==> config.mk <==
export PLATFORM = asap7
export DESIGN_NAME = cdb_arbiter_mp
export DESIGN_NICKNAME = d
export VERILOG_FILES = /design/src/rtl/cdb_arbiter_mp.sv
export SDC_FILE = /design/constraint.sdc
export NUM_CORES = 1
export LEC_CHECK = 0
export BUFFER_PORTS_ARGS = -buffer_cell BUFx2_ASAP7_75t_R
export CAP_MARGIN = 0
export CORE_MARGIN = 2
export CORE_UTILIZATION = 54
export CORNER = BC
export CTS_CLUSTER_DIAMETER = 8
export CTS_CLUSTER_SIZE = 40
export DETAILED_ROUTE_END_ITERATION = 12
export PLACE_DENSITY = 0.95
export SYNTH_ARGS = -nofsm -noshare
export SYNTH_HDL_FRONTEND = slang
export SYNTH_SLANG_ARGS = --single-unit
==> constraint.sdc <==
# times in ps, capacitances in fF
create_clock -name clock -period 930 [get_ports clock]
set_clock_uncertainty 15 [all_clocks]
set_input_delay 186 -clock clock [delete_from_list [all_inputs] [get_ports clock]]
set_output_delay 186 -clock clock [all_outputs]
set_load 0.5 [all_outputs]
==> src/rtl/cdb_arbiter_mp.sv <==
// rtl/cdb_arbiter_mp.sv - multi-lane CDB arbiter, fixed-priority or round-robin grant
// Grants up to N_CDB done FUs per cycle; granted tag/value pairs are broadcast on registered lanes.
module cdb_arbiter_mp #(
    parameter int N_FU    = 5,
    parameter int N_CDB   = 2,
    parameter int XLEN    = 32,
    parameter int TAG_W   = 3,
    parameter int RR_MODE = 1
) (
    input  logic                    clock,
    input  logic                    reset,
    input  logic                    clear,
    input  logic [N_FU-1:0]         fu_done,
    input  logic [N_FU*XLEN-1:0]    fu_value,
    input  logic [N_FU*TAG_W-1:0]   fu_tag,
    output logic [N_FU-1:0]         fu_ack,
    output logic [N_CDB-1:0]        cdb_valid,
    output logic [N_CDB*TAG_W-1:0]  cdb_tag,
    output logic [N_CDB*XLEN-1:0]   cdb_value
);
    localparam int PTR_W = $clog2(N_FU);
    localparam int CNT_W = $clog2(N_FU + 1);

    logic [PTR_W-1:0]       ptr_q, ptr_d;
    logic [N_CDB-1:0]       valid_q, valid_d;
    logic [N_CDB*TAG_W-1:0] tag_q, tag_d;
    logic [N_CDB*XLEN-1:0]  value_q, value_d;

    logic [PTR_W-1:0]       pos  [N_FU];
    logic [CNT_W-1:0]       rank [N_FU];
    logic [N_FU-1:0]        grant;
    logic [PTR_W-1:0]       last_idx;
    logic [PTR_W-1:0]       last_pos;

    // pos[i] is FU i's place in this cycle's search order; rank[i] counts requesters ahead of it.
    always_comb begin
        for (int i = 0; i < N_FU; i++) begin
            if (RR_MODE != 0) begin
                if (PTR_W'(i) >= ptr_q) begin
                    pos[i] = PTR_W'(i) - ptr_q;
                end else begin
                    pos[i] = PTR_W'(i) + PTR_W'(N_FU) - ptr_q;
                end
            end else begin
                pos[i] = PTR_W'(N_FU - 1 - i);
            end
        end

        for (int i = 0; i < N_FU; i++) begin
            rank[i] = '0;
            for (int m = 0; m < N_FU; m++) begin
                if (m != i && fu_done[m] && pos[m] < pos[i]) begin
                    rank[i] = rank[i] + CNT_W'(1);
                end
            end
            grant[i] = !clear && fu_done[i] && (rank[i] < CNT_W'(N_CDB));
        end

        last_idx = '0;
        last_pos = '0;
        for (int i = 0; i < N_FU; i++) begin
            if (grant[i] && pos[i] >= last_pos) begin
                last_pos = pos[i];
                last_idx = PTR_W'(i);
            end
        end

        if (clear) begin
            ptr_d = '0;
        end else if (|grant) begin
            ptr_d = (last_idx == PTR_W'(N_FU - 1)) ? '0 : last_idx + PTR_W'(1);
        end else begin
            ptr_d = ptr_q;
        end

        valid_d = '0;
        tag_d   = '0;
        value_d = '0;
        for (int k = 0; k < N_CDB; k++) begin
            for (int i = 0; i < N_FU; i++) begin
                if (grant[i] && rank[i] == CNT_W'(k)) begin
                    valid_d[k]                  = 1'b1;
                    tag_d[k*TAG_W +: TAG_W]     = fu_tag[i*TAG_W +: TAG_W];
                    value_d[k*XLEN +: XLEN]     = fu_value[i*XLEN +: XLEN];
                end
            end
        end
    end

    // Reset gates only the combinational ack; the flops are already held by the async reset.
    assign fu_ack = reset ? grant : '0;

    always_ff @(posedge clock or negedge reset) begin
        if (!reset) begin
            ptr_q   <= '0;
            valid_q <= '0;
            tag_q   <= '0;
            value_q <= '0;
        end else begin
            ptr_q   <= ptr_d;
            valid_q <= valid_d;
            tag_q   <= tag_d;
            value_q <= value_d;
        end
    end

    assign cdb_valid = valid_q;
    assign cdb_tag   = tag_q;
    assign cdb_value = value_q;
endmodule

==> results.json, run 1 <==
{
  "fmax_ghz": 1.65,
  "critPathTopFamily": "flip-flops",
  "seq_area_um2": 28.4,
  "core-area_um2": 143,
  "r2r-end": "ptr_q[0]",
  "maxCapViolCount": 0,
  "dp_slack_ps": 346,
  "fin_ws_ps": 326,
  "worstPathCellList": "INVx2, OA211x2, AOI21x1, AOI221x1, AND3x1, AND2x2, BUFx2",
  "grtUsagem3_pct": 22.3,
  "ys_seq_elements": 75,
  "ys.flop_type": "DFFASRHQNx1",
  "synth_compound_area_share_pct": 38.5,
  "cts_setup_buffers": 0,
  "cts_buffer_depth": 2,
  "cts_tree": "built",
  "wl_um": 2710,
  "leakagePower_nw": 50.2,
  "worstPathArrival_ps": 403,
  "finalMaxSlewViolations": 0,
  "timing.critical_path.depth": 7,
  "clk_latency_ps": 48,
  "synthXorXnorAreaFrac_pct": 1.21,
  "cts.sinks": 75,
  "tightest_slew_ps": 226,
  "ys_async_sr_fraction_pct": 100,
  "power_density_mw_per_mm2": 6890,
  "slew-limit-headroom_pct": 29.5,
  "die_y_um": 16.1,
  "r2r-start": "ptr_q[1]",
  "post_cts_resized": 0,
  "dpl_cell_area_um2": 99.9,
  "max_stage_delay_ps": 124,
  "grt_pass1_vias": 6764,
  "reg2reg_depth": 11,
  "io_pins": 260,
  "multi_input_area_um2": 42.9,
  "cp-end-kind": "output port",
  "insertedDiodeCount": 0,
  "drive_gt1_share_pct": 48.5,
  "fin_util_pct": 70.9,
  "grtUsagem4_pct": 5.82,
  "ant_nets": 0,
  "synthAdderAreaFrac_pct": 0.331,
  "min_path_cells": 2,
  "dieArea_um2": 260,
  "syn_to_final_growth_pct": 28.0,
  "place_congestion": 0.579,
  "layout_commonest_cell": "BUFx2",
  "yosysUniqueCellTypes": 46,
  "fin_setup_tns_ps": 0,
  "n_fill_cell": 757,
  "netlist_area_um2": 79.2,
  "fin_area_um2": 101,
  "cts_hold_buf": 0,
  "r2r_setup_slack_ps": 410,
  "finalCriticalPeriod_ps": 604,
  "vias_per_cell": 8.50,
  "final_cells": 934,
  "worst-path-buf-inv": 2,
  "syn_avg_cell_area_um2": 0.146,
  "grt_max_degree": 49,
  "placed_cells": 918,
  "die_w_um": 16.1,
  "holdPathEnd": "ptr_q[2]",
  "grt.m2_usage_pct": 24.6,
  "wl_per_cell_um": 2.90,
  "start_util_pct": 55.4,
  "finalHoldViolCount": 0,
  "synth_comb_area_leader": "compound AO/OA/AOI/OAI gates",
  "synth_warnings": 1,
  "syn_inst": 544,
  "grt_usage_pct": 12.0,
  "total_power_uw": 698,
  "drc": 0,
  "numCtsBuffers": 9,
  "worstHoldPathType": "reg2reg",
  "cts_root_buf": "BUFx4",
  "dr_total_vias": 7938,
  "io_buffers": 259,
  "crit_type": "reg2out",
  "whs_ps": 109,
  "grt_pass1_wl_um": 3920,
  "peakVddDrop_uv": 1660,
  "row_count": 44,
  "setup-violations-final": 0,
  "rsz0062_at_grt": "no",
  "status": "completed",
  "cp_max_fo": 33,
  "fin_crit_sh_pct": 65.0,
  "overflow": 0,
  "top_usage_layer": "M2",
  "yosysSeqAreaShare_pct": 35.9,
  "drt_iter0_drc": 464,
  "hpwl_um": 2070,
  "synth-simple-area-share_pct": 14.0,
  "drt_pass1_iterations": 4,
  "final_cell_mix": "260 x BUFx2, 82 x INVx1, 75 x DFFASRHQNx1, 75 x TIEHIx1, 73 x AO221x1",
  "crit_slowest_cell": "DFFASRHQNx1",
  "min_from": "ptr_q[2]",
  "clk_pin_slew_ps": 18,
  "cp-start-kind": "flop",
  "required_ps": 729,
  "nNetsFinal": 1024,
  "htreeDepth": 3
}
-- logic make-up after synthesis --
logic type                 Yosys count
AOI/OAI and AO/OA                  209
other                                1
adders and majority gates            2
and+or+nand+nor                    118
buffers and inverters              133
xor gates and xnor gates             6
DFF                                 75
-- worst min-delay path: cells and delay by family (launching register included) --
family | cells | cell delay, ps
AOI/OAI and AO/OA | 1 | 24
buffers and inverters | 1 | 29
DFF | 1 | 82
-- layer usage --
| metal | wire length, µm | up-vias |
|---|---|---|
| M2 | 725 | 4010 |
| M1 | - | 2710 |
| M6 | 0 | 2 |
| M3 | 1200 | 1046 |
| M4 | 554 | 168 |
| M7 | 0 | - |
| M5 | 232 | 2 |
-- flip-flops by register name, indices dropped and copies added, names as in the netlist --
register and count:
cdb_valid 2, ptr_q 3, cdb_value 64, cdb_tag 6
-- final cells by class --
type | count | share of cell area [%]
inverter | 85 | 3.77
tie | 75 | 3.24
clock buffer | 10 | 0.978
clock inverter | 6 | 0.489
timing repair buffer | 260 | 18.7
sequential | 75 | 28.0
tap | 88 | 2.53
multi-input combinational | 335 | 42.3
-- worst max path at each step --
stage,start,endpoint,slack (ps)
after floorplan,fu_done[1],fu_ack[4],386
after global placement,fu_done[2],fu_ack[0],348
after detailed placement,fu_done[2],fu_ack[0],346
after CTS,ptr_q[1],fu_ack[0],332
after global routing,ptr_q[1],fu_ack[0],312
final,ptr_q[1],fu_ack[0],326
-- cell usage after synthesis (all sizes together), types with 2 or more instances --
library cell  number  share of area [%]
AO221             73                 13
OAI21              2               0.29
OR2                7               0.77
AND4               8                1.0
OA22               2               0.37
OR4               10                1.3
AND2              17                2.0
AO222             70                 15
XNOR2              5                1.0
AOI21              8                1.2
OR3               19                2.1
AND5               2               0.29
OA21              10                1.3
AO32               3               0.44
AO21              22                2.4
NAND2             18                2.0
OR5                2               0.29
OA211             10                1.5
AND3              19                2.1
AOI211             2               0.44
NOR2              12                1.3
NOR3               3               0.61
DFFASRHQN         75                 36
INV               85                4.8
BUF               48                5.2
MAJ                2               0.33
-- where the power goes --
part           internal, mW  total, mW  switching [mW]
Combinational         0.220      0.403           0.184
Sequential            0.186      0.221          0.0352
Clock                0.0284     0.0740          0.0456
(Power assumes the default switching activity.)
==> inputs of run 2 (changes only) <==
--- a/config.mk
+++ b/config.mk
@@ -8,12 +8,12 @@
 export BUFFER_PORTS_ARGS = -buffer_cell BUFx2_ASAP7_75t_R
 export CAP_MARGIN = 0
 export CORE_MARGIN = 2
-export CORE_UTILIZATION = 54
+export CORE_UTILIZATION = 46
 export CORNER = BC
 export CTS_CLUSTER_DIAMETER = 8
 export CTS_CLUSTER_SIZE = 40
 export DETAILED_ROUTE_END_ITERATION = 12
-export PLACE_DENSITY = 0.95
+export PLACE_DENSITY = 0.89
 export SYNTH_ARGS = -nofsm -noshare
 export SYNTH_HDL_FRONTEND = slang
 export SYNTH_SLANG_ARGS = --single-unit
==> constraint.sdc (replaced) <==
# times in ps, capacitances in fF
create_clock -name clock -period 490 [get_ports clock]
set_clock_uncertainty 15 [all_clocks]
set_input_delay 98 -clock clock [delete_from_list [all_inputs] [get_ports clock]]
set_output_delay 98 -clock clock [all_outputs]
set_load 0.5 [all_outputs]
==> results.json, run 2 (synthesis gave the netlist of run 1 again) <==
{
  "status": "completed",
  "drt_pass1_iterations": 4,
  "grt_pass1_vias": 6877,
  "required_ps": 377,
  "r2r_setup_slack_ps": 92,
  "ant_nets": 0,
  "htreeDepth": 3,
  "wl_um": 2820,
  "clk_pin_slew_ps": 20,
  "crit_type": "reg2out",
  "dr_total_vias": 7984,
  "total_power_mw": 1.36,
  "grt_pass1_wl_um": 4050,
  "reg2reg_depth": 9,
  "holdPathEnd": "cdb_value[25]",
  "die_w_um": 17.1,
  "final_cell_mix": "259 x BUFx2, 82 x INVx1, 75 x DFFASRHQNx1, 75 x TIEHIx1, 73 x AO221x1",
  "wl_per_cell_um": 2.96,
  "min_from": "fu_value[25]",
  "cts_root_buf": "BUFx4",
  "min_path_cells": 2,
  "finalMaxSlewViolations": 0,
  "drive_gt1_share_pct": 49.1,
  "hpwl_um": 2140,
  "cts_tree": "built",
  "setup-violations-final": 0,
  "worstHoldPathType": "in2reg",
  "syn_to_final_growth_pct": 30.0,
  "grt_usage_pct": 11.0,
  "grt_max_degree": 46,
  "leakagePower_nw": 51.6,
  "fin_ws_ps": 67.0,
  "fmax_ghz": 2.36,
  "post_cts_resized": 0,
  "whs_ps": 46.9,
  "io_buffers": 259,
  "maxCapViolCount": 0,
  "insertedDiodeCount": 0,
  "layout_commonest_cell": "BUFx2",
  "dp_slack_ps": 64.0,
  "cts_buffer_depth": 2,
  "n_fill_cell": 830,
  "dieArea_um2": 293,
  "vias_per_cell": 8.39,
  "cp-start-kind": "flop",
  "wl_m2_um": 849,
  "rsz0062_at_grt": "no",
  "slew-limit-headroom_pct": 53.7,
  "cts_hold_buf": 0,
  "multi_input_area_um2": 42.9,
  "clk_latency_ps": 48,
  "r2r-end": "cdb_tag[3]",
  "numCtsBuffers": 9,
  "overflow": 0,
  "peakVddDrop_uv": 3040,
  "finalHoldViolCount": 0,
  "tightest_slew_ps": 148,
  "largest_register_ffs": 64,
  "drt_iter0_drc": 404,
  "seq_area_um2": 28.4,
  "row_count": 48,
  "dr_wl_m3_um": 1210,
  "place_congestion": 0.598,
  "fin_setup_tns_ps": 0,
  "start_util_pct": 46.8,
  "worstPathArrival_ps": 310,
  "fin_crit_sh_pct": 86.3,
  "cts.sinks": 75,
  "io_pins": 260,
  "core-area_um2": 169,
  "power_density_mw_per_mm2": 13200,
  "finalCriticalPeriod_ps": 423,
  "drc": 0,
  "cp-end-kind": "output port",
  "cp_max_fo": 16,
  "r2r-start": "ptr_q[0]",
  "die_y_um": 17.1,
  "cts_setup_buffers": 0,
  "m4_length_um": 467,
  "nNetsFinal": 1034
}
==> run 2: cell count changes in the layout (fill, tap and decap cells not counted) <==
cell    previous run  this run
INVx4              0         1
BUFx12             0         1
BUFx6f             0         2
BUFx8              0         2
BUFx2            260       259
INVx3              5         2
BUFx3              1         9
==> run 2: cell type report <==
| type | count | share of cell area, % |
|---|---|---|
| multi-input combinational | 335 | 41.6 |
| sequential | 75 | 27.6 |
| timing repair buffer | 270 | 19.4 |
| inverter | 85 | 3.71 |
| tie | 75 | 3.18 |
| tap | 96 | 2.72 |
| clock buffer | 12 | 1.46 |
| clock inverter | 4 | 0.354 |
==> run 2: through the flow <==
step / util, % / area, µm² / instances
after floorplan: - / 82.5 / 618
after global placement: 59.7 / 101 / 936
after detailed placement: 59.7 / 101 / 936
after CTS: 60.8 / 103 / 952
after global routing: 60.8 / 103 / 952
final: 60.8 / 103 / 952
==> run 2: routing by layer <==
metal | track usage (%) | vias up | part of all wire [%]
M4 | 4.29 | 189 | 17
M1 | - | 2730 | -
M6 | 0.393 | 4 | 0.35
M5 | 7.19 | 4 | 9.9
M3 | 19.1 | 947 | 43
M2 | 23.3 | 4110 | 30
M7 | 0.307 | - | 0.28
==> run 2: how the worst max path moves through the flow <==
stage                            to  cells past startpoint  startpoint  slack, ps
after global placement     ptr_q[2]                     12  fu_done[2]         68
after global routing      fu_ack[0]                      8    ptr_q[0]         58
final                     fu_ack[4]                      8    ptr_q[0]         67
after floorplan            ptr_q[2]                     12  fu_done[1]        102
after detailed placement   ptr_q[2]                     12  fu_done[2]         64
after CTS                 fu_ack[4]                      8    ptr_q[0]         69
==> run 2: power breakdown <==
group          switching (mW)  internal, mW
clock                  0.0891        0.0814
combinational           0.383         0.413
sequential             0.0383         0.353
==> run 2: worst max-delay path: stages, from the launching register on <==
cell         delay, ps
DFFASRHQNx1         78
BUFx3               39
OR3x1               24
AND4x1              13
OA21x2              17
OR4x1               31
NOR2x1              21
AND2x2              20
BUFx2               13
==> inputs of run 3 (changes only) <==
==> constraint.sdc (replaced) <==
# times in ps, capacitances in fF
create_clock -name clock -period 375 [get_ports clock]
set_clock_uncertainty 15 [all_clocks]
set_input_delay 75 -clock clock [delete_from_list [all_inputs] [get_ports clock]]
set_output_delay 75 -clock clock [all_outputs]
set_load 0.5 [all_outputs]
==> results.json, run 3 (synthesis gave the netlist of run 1 again) <==
{
  "dieArea_um2": 293,
  "final_cells": 983,
  "core-area_um2": 169,
  "leakagePower_nw": 55.3,
  "cts.sinks": 75,
  "cp-end-kind": "output port",
  "cp_max_fo": 8,
  "grt_usage_pct": 11.3,
  "worstHoldPathType": "in2async",
  "place_congestion": 0.592,
  "syn_to_final_growth_pct": 34.6,
  "finalHoldViolCount": 0,
  "clk_latency_ps": 48,
  "pwr-share-seq_pct": 27.4,
  "start_util_pct": 46.8,
  "fmax_ghz": 2.72,
  "grt_pass1_wl_um": 4150,
  "tightest_slew_ps": 112,
  "cp-start-kind": "flop",
  "cts_buffer_depth": 2,
  "placed_cells": 963,
  "drt_pass1_iterations": 5,
  "finalCriticalPeriod_ps": 367,
  "n_fill_cell": 865,
  "setup-violations-final": 0,
  "cts_hold_buf": 0,
  "insertedDiodeCount": 0,
  "required_ps": 285,
  "row_count": 48,
  "rsz0062_at_grt": "no",
  "internal-power_mw": 1.17,
  "io_pins": 260,
  "fin_crit_sh_pct": 97.9,
  "final_cell_mix": "259 x BUFx2, 82 x INVx1, 75 x DFFASRHQNx1, 75 x TIEHIx1, 73 x AO221x1",
  "wl_per_cell_um": 2.96,
  "layout_commonest_cell": "BUFx2",
  "htreeDepth": 3,
  "die_w_um": 17.1,
  "crit_type": "reg2out",
  "cts_root_buf": "BUFx4",
  "worstPathArrival_ps": 277,
  "slew-limit-headroom_pct": 64.9,
  "p_comb_share_pct": 59.5,
  "nNetsFinal": 1065,
  "vias_per_cell": 8.26,
  "grt_pass1_vias": 7168,
  "whs_ps": 23.5,
  "dr_wl_m3_um": 1270,
  "fin_util_pct": 63.0,
  "p_switching_uw": 682,
  "peakVddDrop_uv": 3600,
  "pwr-share-clk_pct": 13.1,
  "power_density_mw_per_mm2": 17300,
  "largest_register_ffs": 64,
  "wl_um": 2910,
  "io_buffers": 259,
  "maxCapViolCount": 0,
  "hpwl_um": 2250,
  "drc": 0,
  "wl_m2_um": 788,
  "clk_pin_slew_ps": 19,
  "cts_tree": "built",
  "ant_nets": 0,
  "m4_length_um": 543,
  "status": "completed",
  "drive_gt1_share_pct": 51.0,
  "overflow": 0,
  "swShare_pct": 36.9,
  "dr_total_vias": 8120,
  "finalMaxSlewViolations": 0,
  "grt_max_degree": 51,
  "die_y_um": 17.1,
  "drt_iter0_drc": 371,
  "numCtsBuffers": 9
}
-- run 3: critical path, cell delays in order, from the launching register on --
cell,delay [ps]
DFFASRHQNx1,47
BUFx10,22
BUFx6f,17
OR3x1,21
AND4x1,13
OA21x2,17
OR4x1,32
NOR2x1,22
AND2x2,20
BUFx2,13
-- run 3: final timing paths --
kind                                    from       endpoint  slack (ps)  cells past startpoint
worst max register to register      ptr_q[2]       ptr_q[1]          16                     13
worst min register to register      ptr_q[0]       ptr_q[0]          67                      3
min in group clock              fu_value[25]  cdb_value[25]          26                      2
worst min-delay path                   reset  cdb_value[57]          23                      1
worst max-delay path                ptr_q[0]      fu_ack[4]           8                      9
max in group asynchronous              reset   cdb_value[6]         226                      2
-- run 3: metrics by stage --
stage | instance area, µm² | setup TNS, ps | total power, mW | worst slack, ps
after floorplan | 82.5 | 0 | 1.28 | 10.5
after global placement | 104 | 0 | 1.58 | 1.11
after detailed placement | 104 | -0.662 | 1.59 | -0.662
after CTS | 106 | 0 | 1.83 | 3.98
after global routing | 107 | 0 | 1.90 | 0.949
final | 107 | 0 | 1.85 | 7.89
-- run 3: layout make-up --
| class | count | area (µm²) | share of cell area (%) |
|---|---|---|---|
| Multi-Input combinational cell | 335 | 43.0 | 40.3 |
| Sequential cell | 75 | 28.4 | 26.7 |
| Timing Repair Buffer | 301 | 23.2 | 21.8 |
| Inverter | 85 | 3.82 | 3.58 |
| Tie cell | 75 | 3.28 | 3.08 |
| Tap cell | 96 | 2.80 | 2.63 |
| Clock buffer | 13 | 1.79 | 1.68 |
| Clock inverter | 3 | 0.292 | 0.273 |
-- run 3: what timing repair did --
action                     in CTS  in global routing
setup endpoints to repair       2                  1
resized for setup               0                  4
cloned                          0                  1
setup buffers                   1                  2
-- run 3: power by group through the flow --
stage          logic, mW  clock network (mW)  registers, mW
6_report            1.10               0.243          0.506
5_1_grt             1.14               0.252          0.511
4_1_cts             1.08               0.242          0.506
3_5_place_dp        1.07                   0          0.517
3_3_place_gp        1.06                   0          0.515
2_1_floorplan      0.776                   0          0.509
-- run 3: layer usage --
| layer | track usage [%] | vias to the layer above | part of all wire [%] |
|---|---|---|---|
| M1 | - | 2792 | - |
| M2 | 22.6 | 4041 | 27 |
| M3 | 20.7 | 1077 | 44 |
| M4 | 4.99 | 205 | 19 |
| M5 | 7.43 | 3 | 10 |
| M6 | 0.186 | 2 | 0.14 |
| M7 | 0.153 | - | 0.14 |
